`src/rtl/hazard_stall_unit.sv`:
```
// ID-stage hazard detector and pipeline-freeze controller.
// Finds dependences that forwarding cannot cover: load-use, a branch compared in ID,
// and HI/LO use while mul/div is busy. For these it stalls IF/ID and inserts an
// ID/EX bubble. It freezes every stage while data memory is not ready, and it keeps
// a saturating count of stalled or frozen cycles.
//
// Enable semantics: an enable at 1 means the stage register captures at the next clk
// edge. Freeze outranks Stall so that a frozen pipeline never loses a bubble.
module hazard_stall_unit #(
    parameter int MULDIV_LAT = 4,
    parameter int CNT_W      = 16
) (
    input  logic             clk,
    input  logic             rst,
    input  logic [4:0]       IfIdRegRs,
    input  logic [4:0]       IfIdRegRt,
    input  logic             IfIdUsesRt,
    input  logic             IfIdUsesHiLo,
    input  logic             Branch,
    input  logic             BranchTaken,
    input  logic             IdExMemRead,
    input  logic             IdExRegWrite,
    input  logic [4:0]       IdExRegDst,
    input  logic             IdExMulDiv,
    input  logic             ExMemMemRead,
    input  logic             ExMemMemWrite,
    input  logic [4:0]       ExMemRegRd,
    input  logic             DMemReady,
    output logic             PCWrite,
    output logic             IfIdWrite,
    output logic             IfIdFlush,
    output logic             IdExBubble,
    output logic             PipeWrite,
    output logic             MulDivBusy,
    output logic [CNT_W-1:0] StallCount
);

    // A latency of 0 still needs a 1-bit counter to stay a legal vector.
    localparam int MD_W = (MULDIV_LAT > 0) ? $clog2(MULDIV_LAT + 1) : 1;
    localparam logic [MD_W-1:0]  MD_LOAD = MD_W'(MULDIV_LAT);
    localparam logic [MD_W-1:0]  MD_ONE  = MD_W'(1);
    localparam logic [CNT_W-1:0] CNT_MAX = '1;

    typedef enum logic {
        IDLE = 1'b0,
        BUSY = 1'b1
    } mdState_t;

    mdState_t        mdState;
    mdState_t        mdStateNext;
    logic [MD_W-1:0] mdCnt;
    logic [MD_W-1:0] mdCntNext;

    logic matchExRs;
    logic matchExRt;
    logic matchMemRs;
    logic matchMemRt;
    logic srcRt;
    logic loadUse;
    logic brEx;
    logic brMem;
    logic hiLo;
    logic stall;
    logic freeze;

    // Register 0 is hardwired to zero, so it never forms a dependence.
    assign matchExRs  = (IdExRegDst != 5'd0) && (IdExRegDst == IfIdRegRs);
    assign matchExRt  = (IdExRegDst != 5'd0) && (IdExRegDst == IfIdRegRt);
    assign matchMemRs = (ExMemRegRd != 5'd0) && (ExMemRegRd == IfIdRegRs);
    assign matchMemRt = (ExMemRegRd != 5'd0) && (ExMemRegRd == IfIdRegRt);

    // A branch always reads rt, whether or not the decoder flags it.
    assign srcRt = IfIdUsesRt || Branch;

    // The ID compare needs its operands one stage earlier than the ALU does.
    // An ALU result in EX costs one cycle. A load costs two: EX, then MEM.
    assign loadUse = IdExMemRead && (matchExRs || (srcRt && matchExRt));
    assign brEx    = Branch && (IdExRegWrite || IdExMemRead) && (matchExRs || matchExRt);
    assign brMem   = Branch && ExMemMemRead && (matchMemRs || matchMemRt);
    assign hiLo    = IfIdUsesHiLo && MulDivBusy;
    assign stall   = loadUse || brEx || brMem || hiLo;
    assign freeze  = (ExMemMemRead || ExMemMemWrite) && !DMemReady;

    assign MulDivBusy = (mdState == BUSY);

    // Pipeline enables: reset, then freeze, then stall, then normal issue.
    always_comb begin
        PCWrite    = 1'b1;
        IfIdWrite  = 1'b1;
        PipeWrite  = 1'b1;
        IdExBubble = 1'b0;
        IfIdFlush  = 1'b0;
        if (rst) begin
            PCWrite    = 1'b0;
            IfIdWrite  = 1'b0;
            PipeWrite  = 1'b0;
            IdExBubble = 1'b1;
        end else if (freeze) begin
            PCWrite    = 1'b0;
            IfIdWrite  = 1'b0;
            PipeWrite  = 1'b0;
        end else if (stall) begin
            PCWrite    = 1'b0;
            IfIdWrite  = 1'b0;
            IdExBubble = 1'b1;
        end else begin
            IfIdFlush  = Branch && BranchTaken;
        end
    end

    // Mul/div busy tracker: next state and next count.
    always_comb begin
        mdStateNext = mdState;
        mdCntNext   = mdCnt;
        case (mdState)
            IDLE: begin
                // A mul/div held in EX by a freeze has not left EX yet.
                if (IdExMulDiv && !freeze && (MULDIV_LAT != 0)) begin
                    mdStateNext = BUSY;
                    mdCntNext   = MD_LOAD;
                end
            end
            BUSY: begin
                // Counts down through freezes, because the unit runs on its own.
                // A mul/div that reaches EX in this state is ignored.
                mdCntNext = mdCnt - MD_ONE;
                if (mdCnt <= MD_ONE) begin
                    mdStateNext = IDLE;
                end
            end
            default: begin
                mdStateNext = IDLE;
                mdCntNext   = '0;
            end
        endcase
    end

    // Mul/div state register. An asynchronous reset aborts any busy period.
    always_ff @(posedge clk or posedge rst) begin
        if (rst) begin
            mdState <= IDLE;
            mdCnt   <= '0;
        end else begin
            mdState <= mdStateNext;
            mdCnt   <= mdCntNext;
        end
    end

    // Saturating count of cycles spent stalled or frozen.
    always_ff @(posedge clk or posedge rst) begin
        if (rst) begin
            StallCount <= '0;
        end else if ((stall || freeze) && (StallCount != CNT_MAX)) begin
            StallCount <= StallCount + 1'b1;
        end
    end

endmodule

```
`config.mk`:
```
export PLATFORM = asap7
export DESIGN_NAME = hazard_stall_unit
export DESIGN_NICKNAME = d
export VERILOG_FILES = /design/src/rtl/hazard_stall_unit.sv
export SDC_FILE = /design/constraint.sdc
export NUM_CORES = 1
export LEC_CHECK = 0
export ABC_AREA = 1
export CORE_UTILIZATION = 28
export CORNER = TC
export CTS_BUF_LIST = BUFx8_ASAP7_75t_R
export CTS_CLUSTER_SIZE = 24
export DETAILED_ROUTE_END_ITERATION = 8
export DONT_BUFFER_PORTS = 1
export PLACE_DENSITY = 0.5
export SLEW_MARGIN = 20
export SYNTH_ARGS = -nofsm -noshare
export SYNTH_HDL_FRONTEND = slang
export SYNTH_SLANG_ARGS = --single-unit
```
`constraint.sdc`:
```
# times in ps, capacitances in fF
create_clock -name clk -period 590 [get_ports clk]
set_clock_uncertainty 15 [all_clocks]
set_input_delay 29.5 -clock clk [delete_from_list [all_inputs] [get_ports clk]]
set_output_delay 29.5 -clock clk [all_outputs]
set_load 3 [all_outputs]
```
`asap7_excerpts/config.mk`:
```
# From asap7/config.mk (excerpt)
# A value set with ?= is a default, which the design's own settings replace.
export DONT_USE_CELLS          = *x1p*_ASAP7* *xp*_ASAP7*
export DONT_USE_CELLS          += SDF* ICG*
export IO_PLACER_H             ?= M4
export IO_PLACER_V             ?= M5
export PLACE_DENSITY ?= 0.60
export MIN_ROUTING_LAYER       ?= M2
export MIN_CLK_ROUTING_LAYER   ?= M4
export MAX_ROUTING_LAYER       ?= M7
```
`asap7_excerpts/tech.lef`:
```
# From asap7/lef/asap7_tech_1x_201209.lef (excerpt)
LAYER M2
  TYPE ROUTING ;
  DIRECTION HORIZONTAL ;
  WIDTH 0.018 ;
  PITCH 0.045 0.036 ;
END M2
LAYER M3
  TYPE ROUTING ;
  DIRECTION VERTICAL ;
  PITCH 0.036 ;
  WIDTH 0.018 ;
END M3
LAYER M4
  TYPE ROUTING ;
  DIRECTION HORIZONTAL ;
  PITCH 0.048 ;
  WIDTH 0.024 ;
END M4
LAYER M5
  TYPE ROUTING ;
  DIRECTION VERTICAL ;
  PITCH 0.048 ;
  WIDTH 0.024 ;
END M5
LAYER M6
  TYPE ROUTING ;
  DIRECTION HORIZONTAL ;
  PITCH 0.064 ;
  WIDTH 0.032 ;
END M6
LAYER M7
  TYPE ROUTING ;
  DIRECTION VERTICAL ;
  PITCH 0.064 ;
  WIDTH 0.032 ;
  TYPE ROUTING ;
  DIRECTION VERTICAL ;
END M7
# From asap7/lef/asap7sc7p5t_28_R_1x_220121a.lef (excerpt)
SITE asap7sc7p5t
  CLASS CORE ;
  SIZE 0.054 BY 0.270 ;
END asap7sc7p5t
```
`asap7_excerpts/setRC.tcl`:
```
# From asap7/setRC.tcl (excerpt)
# Resistance in kohm and capacitance in fF, per um of wire. Final timing uses extracted values instead.
set_layer_rc -layer M2 -resistance 4.62311E-02 -capacitance 1.84542E-01
set_layer_rc -layer M3 -resistance 3.63251E-02 -capacitance 1.53955E-01
set_layer_rc -layer M4 -resistance 2.03083E-02 -capacitance 1.89434E-01
set_layer_rc -layer M5 -resistance 1.93005E-02 -capacitance 1.71593E-01
set_layer_rc -layer M6 -resistance 1.18619E-02 -capacitance 1.76146E-01
set_layer_rc -layer M7 -resistance 1.25311E-02 -capacitance 1.47030E-01
set_wire_rc -signal -resistance 3.23151E-02 -capacitance 1.73323E-01
set_wire_rc -clock -resistance 5.13971E-02 -capacitance 1.44549E-01
```
`asap7_excerpts/cells.lib`:
```
/* An excerpt, not the whole library; the values are those that the flow read. It holds, for a
   selection of cell families, the type with the most instances after synthesis (run 1). It also
   covers part of the worst setup path after layout (run 1). Delay tables are given for some arcs of
   that path, cut to the rows and columns near its slews and loads. Further tables are examples,
   with their first few index points only. All files have the units and conditions of the first.
   Everything else is left out. */
/* asap7/lib/NLDM/asap7sc7p5t_INVBUF_RVT_TT_nldm_220122.lib.gz */
library (asap7sc7p5t_INVBUF_RVT_TT_nldm_211120) {
  delay_model : table_lookup;
  capacitive_load_unit (1,ff);
  leakage_power_unit : "1pW";
  time_unit : "1ps";
  voltage_unit : "1V";
  nom_temperature : 25;
  nom_voltage : 0.7;
  operating_conditions (PVT_0P7V_25C) {
    process : 1;
    temperature : 25;
    voltage : 0.7;
  }
  lu_table_template (delay_template_7x7_x1) {
    variable_1 : input_net_transition;
    variable_2 : total_output_net_capacitance;
  }
  cell (INVx1_ASAP7_75t_R) {
    area : 0.04374;
    leakage_power () {
      value : 51.1588;
    }
    pin (Y) {
      direction : output;
      function : "!A";
    }
    pin (A) {
      direction : input;
      capacitance : 0.619928;
      rise_capacitance : 0.619928;
      fall_capacitance : 0.619647;
    }
  }
  cell (INVx8_ASAP7_75t_R) {
    area : 0.1458;
    pin (Y) {
      direction : output;
      function : "!A";
      timing () {
        related_pin : "A";
        timing_sense : negative_unate;
        timing_type : combinational;
        cell_rise (delay_template_7x7_x1) {
          index_1 ("80, 160");
          index_2 ("5.76, 11.52, 23.04");
          values ( \
            "20.4107, 27.5609, 38.6323", \
            "27.4588, 37.3841, 52.7271" \
          );
        }
      }
    }
    pin (A) {
      direction : input;
      capacitance : 4.61057;
      rise_capacitance : 4.61057;
      fall_capacitance : 4.60787;
    }
  }
}
/* asap7/lib/NLDM/asap7sc7p5t_SEQ_RVT_TT_nldm_220123.lib */
library (asap7sc7p5t_SEQ_RVT_TT_nldm_220123) {
  lu_table_template (delay_template_7x7) {
    variable_1 : input_net_transition;
    variable_2 : total_output_net_capacitance;
  }
  power_lut_template (passive_power_template_7x1) {
    variable_1 : input_transition_time;
  }
  cell (DFFASRHQNx1_ASAP7_75t_R) {
    area : 0.37908;
    leakage_power () {
      value : 288.555;
    }
    pin (QN) {
      direction : output;
      function : "IQN";
      timing () {
        related_pin : "CLK";
        timing_sense : non_unate;
        timing_type : rising_edge;
        cell_fall (delay_template_7x7) {
          index_1 ("10, 20");
          index_2 ("2.88, 5.76");
          values ( \
            "68.9454, 82.3745", \
            "72.3062, 85.7377" \
          );
        }
      }
    }
    pin (CLK) {
      direction : input;
      capacitance : 0.462899;
      rise_capacitance : 0.462899;
      fall_capacitance : 0.461096;
      internal_power () {
        when : "(!D * !RESETN * !SETN * !QN)";
        rise_power (passive_power_template_7x1) {
          index_1 ("5, 10, 20");
          values ( \
            "0.267014, 0.264108, 0.259228" \
          );
        }
      }
    }
    pin (D) {
      direction : input;
      capacitance : 0.561679;
      rise_capacitance : 0.561679;
      fall_capacitance : 0.558755;
    }
    pin (RESETN) {
      direction : input;
      capacitance : 0.73979;
      rise_capacitance : 0.73979;
      fall_capacitance : 0.737324;
    }
    pin (SETN) {
      direction : input;
      capacitance : 1.07945;
      rise_capacitance : 1.07724;
      fall_capacitance : 1.07945;
    }
    ff (IQN,IQNN) {
      clear : "!SETN";
      clocked_on : "CLK";
      next_state : "!D";
      preset : "!RESETN";
    }
  }
}
/* asap7/lib/NLDM/asap7sc7p5t_SIMPLE_RVT_TT_nldm_211120.lib.gz */
library (asap7sc7p5t_SIMPLE_RVT_TT_nldm_211120) {
  lu_table_template (delay_template_7x7_x1) {
    variable_1 : input_net_transition;
    variable_2 : total_output_net_capacitance;
  }
  power_lut_template (power_template_7x7_x1) {
    variable_1 : input_transition_time;
    variable_2 : total_output_net_capacitance;
  }
  cell (NAND3x2_ASAP7_75t_R) {
    area : 0.2916;
    pin (Y) {
      direction : output;
      function : "(!A) + (!B) + (!C)";
      timing () {
        related_pin : "A";
        timing_sense : negative_unate;
        timing_type : combinational;
        cell_fall (delay_template_7x7_x1) {
          index_1 ("20, 40, 80, 160");
          index_2 ("23.04, 46.08, 92.16");
          values ( \
            "42.5272, 74.7562, 139.243", \
            "48.7852, 80.8182, 145.104", \
            "61.3788, 93.8443, 157.986", \
            "79.3418, 118.218, 183.45" \
          );
        }
      }
    }
    pin (A) {
      direction : input;
      capacitance : 2.64384;
      rise_capacitance : 2.63564;
      fall_capacitance : 2.64384;
    }
    pin (B) {
      direction : input;
      capacitance : 2.58437;
      rise_capacitance : 2.58437;
      fall_capacitance : 2.48256;
    }
    pin (C) {
      direction : input;
      capacitance : 2.38467;
      rise_capacitance : 2.38467;
      fall_capacitance : 2.26772;
    }
  }
  cell (NOR2x2_ASAP7_75t_R) {
    area : 0.1458;
    pin (Y) {
      direction : output;
      function : "(!A * !B)";
      timing () {
        related_pin : "A";
        timing_sense : negative_unate;
        timing_type : combinational;
        cell_rise (delay_template_7x7_x1) {
          index_1 ("40, 80");
          index_2 ("2.88, 5.76, 11.52");
          values ( \
            "20.3832, 27.1956, 38.9716", \
            "25.7308, 34.2541, 48.2989" \
          );
        }
      }
    }
    pin (A) {
      direction : input;
      capacitance : 1.93079;
      rise_capacitance : 1.86264;
      fall_capacitance : 1.93079;
    }
    pin (B) {
      direction : input;
      capacitance : 2.05083;
      rise_capacitance : 2.05083;
      fall_capacitance : 2.04352;
    }
  }
  cell (XOR2x2_ASAP7_75t_R) {
    area : 0.16038;
    leakage_power () {
      value : 239.295;
    }
    pin (Y) {
      direction : output;
      function : "(A * !B) + (!A * B)";
      internal_power () {
        related_pin : "B";
        when : "!A";
        rise_power (power_template_7x7_x1) {
          index_1 ("5, 10, 20");
          index_2 ("1.44, 2.88, 5.76");
          values ( \
            "0.198059, 0.204253, 0.212171", \
            "0.195256, 0.201792, 0.20982", \
            "0.192468, 0.198288, 0.20295" \
          );
        }
      }
    }
    pin (A) {
      direction : input;
      capacitance : 0.920837;
      rise_capacitance : 0.839147;
      fall_capacitance : 0.920837;
    }
    pin (B) {
      direction : input;
      capacitance : 0.972031;
      rise_capacitance : 0.972031;
      fall_capacitance : 0.964337;
    }
  }
}
```
The excerpt's cells in the synthesized netlist (run 1)
{ "synth_cells_by_type": {"columns": ["lib_cell", "count", "area_um2"], "rows": [
  ["XOR2x2", 23, 3.689],
  ["DFFASRHQNx1", 20, 7.582],
  ["INVx1", 20, 0.875],
  ["NAND3x2", 11, 3.208],
  ["INVx8", 4, 0.583],
  ["NOR2x2", 3, 0.437],
  ["types not in the excerpt (24)", 129, 14.974],
  ["total", 210, 31.347]
]} }

Cell delays on the worst setup path of the routed design (run 1)
Extracted parasitics: loads include the wires, and delays are computed at the effective capacitance, not at the whole load.
{ "layout_path_start": {"path_kind": "flip-flop to flip-flop", "launch_clk_at_ps": 45.3} }
{ "layout_arcs": {"columns": ["lib_cell", "pins", "edges", "wire_delay_in_ps", "input_transition_ps", "output_load_fF", "cell_delay_ps"], "rows": [
  ["DFFASRHQNx1", "CLK to QN", "rise to fall", 0.0, 16.6, 5.15, 81.5],
  ["NOR2x2", "A to Y", "fall to rise", 0.5, 55.0, 4.13, 25.5],
  ["NAND2x2", "A to Y", "rise to fall", 0.4, 31.7, 3.13, 15.1],
  ["OR4x2", "A to Y", "fall to fall", 0.4, 16.7, 4.94, 52.5],
  ["NOR2x2", "B to Y", "fall to rise", 0.9, 31.8, 7.87, 29.4],
  ["NAND3x2", "A to Y", "rise to fall", 0.4, 42.8, 36.27, 63.2],
  ["INVx8", "A to Y", "fall to rise", 10.3, 134.0, 17.91, 40.0],
  ["OAI21x1", "A1 to Y", "rise to fall", 4.6, 57.8, 1.94, 20.0],
  ["NAND2x2", "A to Y", "fall to rise", 0.2, 28.5, 0.67, 16.1]
]} }
{ "layout_capture": {"arrival_ps": 406.2, "required_time_ps": 602.7, "setup_slack_ps": 196.5} }

==> flow_metrics.env, run 1 <==
export IMPL_outcome="finished clean"
export IMPL_synthFlopType="DFFASRHQNx1"
export IMPL_slowest_delay_ps=81
export IMPL_initial_core_util=0.2901
export IMPL_syn_cell_area_um2=31.35
export IMPL_via_count=1751
export IMPL_drc=0
export IMPL_pwr_density_cell_nw_per_um2=5608
export IMPL_root_buffer="BUFx8"
export IMPL_rsz0062_at_grt="no"
export IMPL_cp_slowest_cell="DFFASRHQNx1"
export IMPL_ys_seq_area_frac=0.2419
export IMPL_placed_cell_area_um2=33.65
export IMPL_worstPathArrival_ps=406
export IMPL_p_leak_nw=24.23
export IMPL_grt_overflow=0
export IMPL_finalHoldViolations=0
export IMPL_grt_total_usage=0.04289
export IMPL_ant_nets=0
export IMPL_pin_count=54
export IMPL_avgRoutedWirePerCell_um=1.734
export IMPL_critPathMaxFanout=15
export IMPL_yosys_top_cells_area="DFFASRHQNx1 24%, XOR2x2 12%, NAND3x2 10%"
export IMPL_maxSlewHeadroom=0.3918
export IMPL_finalInstanceArea_um2=34.47
export IMPL_cap_violations=0
export IMPL_ys_types=30
export IMPL_hold_buffers=3
export IMPL_dieWidth_um=12.58
export IMPL_ir_drop_mv=2.317
export IMPL_drtIter0Drc=33
export IMPL_clock_path_buffers=2
export IMPL_synthCells=210
export IMPL_core_um2=108.0
export IMPL_cts_setup_buffers=0
export IMPL_ys_seq_elements=20
export IMPL_hp_class="in -> async"
export IMPL_antennaDiodeCount=0
export IMPL_nets=265
export IMPL_numCtsBuffers=3
export IMPL_fillers=518
export IMPL_grt_first_pass_wirelength_um=880
export IMPL_m2_length_um=205
export IMPL_max_freq_mhz=2541
export IMPL_critical_path_class="reg -> reg"
export IMPL_clk_pin_slew_ps=17
export IMPL_drive_above_1_share=0.3922
export IMPL_critPathTopFamily="simple AND/OR/NAND/NOR gates"
export IMPL_gp_congestion=0.5416
export IMPL_dieArea_um2=158.3
export IMPL_syn_avg_cell_area_um2=0.1493
export IMPL_startpoint_type="register"
export IMPL_dr_wl_m4_um=75
export IMPL_post_synth_top_area_cell="DFFASRHQNx1"
export IMPL_grtUsagem3=0.07894
export IMPL_path_buf_inv=1
export IMPL_grt_pass1_vias=1769
export IMPL_tightest_slew_ps=194.6
export IMPL_ys_top_cells_by_count="23 x XOR2x2, 20 x DFFASRHQNx1, 20 x INVx1"
export IMPL_ys_warn_count=1
export IMPL_critPathCaptureType="register"
export IMPL_slew_viol_final=0
export IMPL_clk_latency_ps=45
export IMPL_synth_most_common_cell="XOR2x2"
export IMPL_use_m2=0.09111
export IMPL_cts_sinks=20
export IMPL_finalSetupTns_ps=0
export IMPL_synthArstFlopShare=1.000
export IMPL_final_util=0.3190
export IMPL_finalCriticalPeriod_ps=393.5
export IMPL_dp_slack_ps=196.5
export IMPL_grt_max_degree=21
export IMPL_cts_tree="built"
export IMPL_via_per_inst=5.685
export IMPL_drt_first_pass_iters=3
export IMPL_worst_slack_ps=196.5
export IMPL_use_m4=0.03180
export IMPL_io_buffer_count=0
export IMPL_rows=38
export IMPL_syn2layout_area_growth_pct=9.953
export IMPL_finalCritPeriodShare=0.6669
export IMPL_dp_hpwl_um=455.6
export IMPL_synth_top_area_share=0.2419
export IMPL_path_cells="NOR2x2, NAND2x2, OR4x2, NOR2x2, NAND3x2, INVx8, OAI21x1, NAND2x2"
export IMPL_grt_busiest_layer="M2"
export IMPL_crit_required_ps=603
export IMPL_totalWireLength_um=534
export IMPL_m3_wirelength_um=235
export IMPL_h_tree_depth=1
export IMPL_cts_resized=0
export IMPL_setup_viol=0
export IMPL_die_h_um=12.58
==> worst register-to-register path, stage delays in order (launching register included) <==
cell and delay [ps]:
DFFASRHQNx1 81, NOR2x2 26, NAND2x2 16, OR4x2 53, NOR2x2 30, NAND3x2 64, INVx8 50, OAI21x1 25
NAND2x2 16
==> power breakdown <==
group          switching, mW  internal [mW]
registers             0.0126         0.0448
clock network         0.0144         0.0180
logic                 0.0592         0.0442
==> worst paths after layout <==
check,depth (start not counted),slack [ps],endpoint,start
worst max-delay path,8,197,StallCount[10]$_DFFE_PP0P_,StallCount[0]$_DFFE_PP0P_
worst min-delay path,2,10,MulDivBusy$_DFF_PP0_,rst
worst max register to register,8,197,StallCount[10]$_DFFE_PP0P_,StallCount[0]$_DFFE_PP0P_
worst min register to register,1,40,StallCount[15]$_DFFE_PP0P_,StallCount[15]$_DFFE_PP0P_
max in group asynchronous,2,518,StallCount[6]$_DFFE_PP0P_,rst
min in group clk,3,13,mdCnt[1]$_DFFE_PP0P_,IdExMulDiv
==> cells by family after synthesis <==
kind of cell	after synthesis	share of synthesized area
AOI/OAI and AO/OA	33	0.1167
DFF	20	0.2419
other	1	0.001395
and+or+nand+nor	87	0.3735
buffers and inverters	33	0.08233
xor gates and xnor gates	36	0.1842
==> sequential cells by signal, summed over array words and instances, names as in the netlist <==
signal and cells:
MulDivBusy 1, mdCnt 3, StallCount 16
==> metal layers <==
layer / vias up / share of wire
M1: 677 / -
M2: 964 / 0.38
M3: 87 / 0.44
M4: 23 / 0.14
M5: 0 / 0.034
M6: 0 / 0
M7: - / 0
==> placed cells by master, fill, tap and decap left out <==
master        n
INVx3         1
INVx1        20
OAI21x1      19
AOI21x1       4
NAND3x1      10
AND2x2        6
DFFASRHQNx1  20
XOR2x2       23
OR4x2         1
XNOR2x2      13
NOR2x2        3
INVx6         1
AO21x1        6
INVx2         3
NAND2x1      15
NAND2x2      11
NOR2x1       17
BUFx3         1
AND3x1        5
TIEHIx1      20
OA21x2        3
NAND3x2      11
NOR3x2        1
INVx8         4
OA22x2        1
OR3x1         4
BUFx2         3
NOR3x1        1
OR2x2         2
BUFx8         3
==> layout make-up <==
| type | instances | area [µm²] | area share |
|---|---|---|---|
| Sequential cell | 20 | 7.582 | 0.2200 |
| Timing Repair Buffer | 4 | 0.3062 | 0.008883 |
| Clock buffer | 3 | 0.5249 | 0.01523 |
| Tap cell | 76 | 2.216 | 0.06430 |
| Multi-Input combinational cell | 156 | 21.14 | 0.6134 |
| Clock inverter | 1 | 0.07290 | 0.002115 |
| Tie cell | 20 | 0.8748 | 0.02538 |
| Inverter | 28 | 1.750 | 0.05076 |
==> through the flow <==
stage	hold WS, ps	instances	power [mW]
2_1_floorplan	30.05	229	0.1552
3_3_place_gp	30.94	301	0.1619
3_5_place_dp	31.47	301	0.1622
4_1_cts	11.21	308	0.1960
5_1_grt	13.80	308	0.2024
6_report	9.633	308	0.1933
Power figures use the tool's default switching activity.
==> inputs of run 2 (changes only) <==
--- a/config.mk
+++ b/config.mk
@@ -5,7 +5,7 @@
 export SDC_FILE = /design/constraint.sdc
 export NUM_CORES = 1
 export LEC_CHECK = 0
-export ABC_AREA = 1
+export ABC_AREA = 0
 export CORE_UTILIZATION = 28
 export CORNER = TC
 export CTS_BUF_LIST = BUFx8_ASAP7_75t_R
==> constraint.sdc (replaced) <==
# times in ps, capacitances in fF
create_clock -name clk -period 380 [get_ports clk]
set_clock_uncertainty 15 [all_clocks]
set_input_delay 19 -clock clk [delete_from_list [all_inputs] [get_ports clk]]
set_output_delay 19 -clock clk [all_outputs]
set_load 3 [all_outputs]
==> flow_metrics.env, run 2 <==
export IMPL_finalHoldViolations=0
export IMPL_min_delay_path_depth=3
export IMPL_worst_slack_ps=15.50
export IMPL_startpoint_type="register"
export IMPL_final_util=0.3444
export IMPL_critPathCaptureType="register"
export IMPL_finalCritPeriodShare=0.9592
export IMPL_synthCells=141
export IMPL_antennaDiodeCount=0
export IMPL_initial_core_util=0.2889
export IMPL_maxSlewHeadroom=0.5848
export IMPL_root_buffer="BUFx8"
export IMPL_core_um2=71.41
export IMPL_setup_viol=0
export IMPL_die_h_um=10.58
export IMPL_avgRoutedWirePerCell_um=1.702
export IMPL_max_freq_mhz=2743
export IMPL_synthArstFlopShare=1.000
export IMPL_synthFlopType="DFFASRHQNx1"
export IMPL_grt_pass1_vias=1411
export IMPL_critPathMaxFanout=14
export IMPL_ir_drop_mv=1.731
export IMPL_clk_pin_slew_ps=15
export IMPL_cap_violations=0
export IMPL_nets=206
export IMPL_ys_top_cells_by_count="22 x INVx1, 20 x DFFASRHQNx1, 15 x XNOR2x2"
export IMPL_reg2regPathDepth=7
export IMPL_via_per_inst=5.791
export IMPL_via_count=1361
export IMPL_drt_first_pass_iters=3
export IMPL_grt_max_degree=22
export IMPL_synth_top_area_share=0.3675
export IMPL_synth_xor_area_frac=0.2629
export IMPL_gp_congestion=0.5645
export IMPL_final_common_cell="INVx1"
export IMPL_dieWidth_um=10.58
export IMPL_crit_required_ps=406
export IMPL_hp_class="in -> reg"
export IMPL_yosys_top_cells_area="DFFASRHQNx1 37%, XNOR2x2 12%, XNOR2x1 7.6%"
export IMPL_totalWireLength_um=400
export IMPL_syn_avg_cell_area_um2=0.1463
export IMPL_finalCriticalPeriod_ps=364.5
export IMPL_seq_area_um2=7.582
export IMPL_tightest_slew_ps=132.9
export IMPL_syn2layout_area_growth_pct=19.22
export IMPL_ys_seq_elements=20
export IMPL_synth_compound_area_frac=0.06855
export IMPL_clock_path_buffers=2
export IMPL_cts_sinks=20
export IMPL_ys_types=26
export IMPL_grt_total_usage=0.04544
export IMPL_yosys_area_share_simple=0.2360
export IMPL_dieArea_um2=112.0
export IMPL_synth_most_common_cell="INVx1"
export IMPL_critical_path_class="reg -> reg"
export IMPL_top_register="StallCount"
export IMPL_holdWs_ps=3.253
export IMPL_h_tree_depth=1
export IMPL_grt_first_pass_wirelength_um=646
export IMPL_rows=31
export IMPL_pin_count=54
export IMPL_cts_setup_buffers=0
export IMPL_clk_latency_ps=45
export IMPL_post_synth_top_area_cell="DFFASRHQNx1"
export IMPL_drc=0
export IMPL_multi_input_area_um2=11.71
export IMPL_cts_resized=0
export IMPL_slew_viol_final=0
export IMPL_cts_tree="built"
export IMPL_syn_cell_area_um2=20.63
export IMPL_fillers=349
export IMPL_yosys_area_share_adder=0
export IMPL_ys_seq_area_frac=0.3675
export IMPL_largest_reg_flops=16
export IMPL_worstPathArrival_ps=391
export IMPL_drtIter0Drc=21
export IMPL_dp_hpwl_um=338.6
export IMPL_synth_comb_area_leader="XOR/XNOR gates"
export IMPL_ys_warn_count=1
export IMPL_grt_overflow=0
export IMPL_numCtsBuffers=3
export IMPL_io_buffer_count=0
export IMPL_p_leak_nw=15.64
export IMPL_drive_above_1_share=0.3526
export IMPL_dp_slack_ps=16.14
export IMPL_pwr_density_cell_nw_per_um2=12090
export IMPL_finalSetupTns_ps=0
export IMPL_rsz0062_at_grt="no"
export IMPL_ant_nets=0
export IMPL_final_cell_mix="22 x INVx1, 20 x DFFASRHQNx1, 20 x TIEHIx1"
export IMPL_outcome="finished clean"
[run 2: cell types whose count changed after synthesis, moves of 6 or more]
cell / change
NAND2x1: -11
NAND2x2: -11
NAND3x1: -10
NAND3x2: -11
NOR2x1: -16
OAI21x1: -15
OR3x1: +8
OR4x2: +7
OR5x1: +6
XNOR2x1: +9
XOR2x2: -14
[run 2: layer usage]
layer,part of all wire,wire length (µm),vias up,GRT usage
M1,-,-,502,-
M2,0.31,123,731,0.07865
M3,0.48,193,100,0.09560
M4,0.15,60,28,0.02994
M5,0.058,23,0,0.01748
M6,0,0,0,0
M7,0,0,-,0
[run 2: cell families after synthesis]
logic type	after synthesis
other	1
AOI/OAI and AO/OA	14
xor gates and xnor gates	33
buffers and inverters	25
DFF	20
and+or+nand+nor	48
[run 2: power breakdown]
group | switching [mW] | internal [mW] | total (mW)
combinational | 0.0719 | 0.0598 | 0.132
sequential | 0.0175 | 0.0920 | 0.110
clock | 0.0204 | 0.0357 | 0.0560
total | 0.110 | 0.188 | 0.297
[run 2: path summary, 6_finish.rpt]
kind	from	to	slack, ps
worst min-delay path	IdExMulDiv	MulDivBusy$_DFF_PP0_	3
worst max register to register	StallCount[3]$_DFFE_PP0P_	StallCount[3]$_DFFE_PP0P_	15
worst max-delay path	StallCount[3]$_DFFE_PP0P_	StallCount[3]$_DFFE_PP0P_	15
worst min register to register	StallCount[15]$_DFFE_PP0P_	StallCount[15]$_DFFE_PP0P_	43
max in group asynchronous	rst	StallCount[5]$_DFFE_PP0P_	325
min in group asynchronous	rst	MulDivBusy$_DFF_PP0_	4
[run 2: metrics by stage]
stage,cells,power [mW],cell area [µm²]
after floorplan,160,0.2227,21.46
after CTS,235,0.2996,24.60
final,235,0.2973,24.60
after global routing,235,0.3087,24.60
after detailed placement,225,0.2422,23.46
after global placement,225,0.2405,23.46
[run 2: layout make-up]
cell class                      instances  area share
Inverter                               22     0.03912
Tap cell                               62     0.07350
Clock buffer                            4     0.02845
Multi-Input combinational cell         95      0.4760
Tie cell                               20     0.03557
Timing Repair Buffer                   12     0.03912
Sequential cell                        20      0.3082
[run 2: timing repair]
item                                    in CTS  in global routing
hold endpoints to repair                    23                  0
hold buffers                                 6                  0
endpoints found under the setup margin       0                  0
[run 2: worst max-delay path, cell delays in order, from the launching register on]
cell and delay (ps):
DFFASRHQNx1 64, OR5x1 53, OR2x2 28, OR3x2 43, OR4x2 53, NOR2x2 31, OR5x2 36, XNOR2x2 35
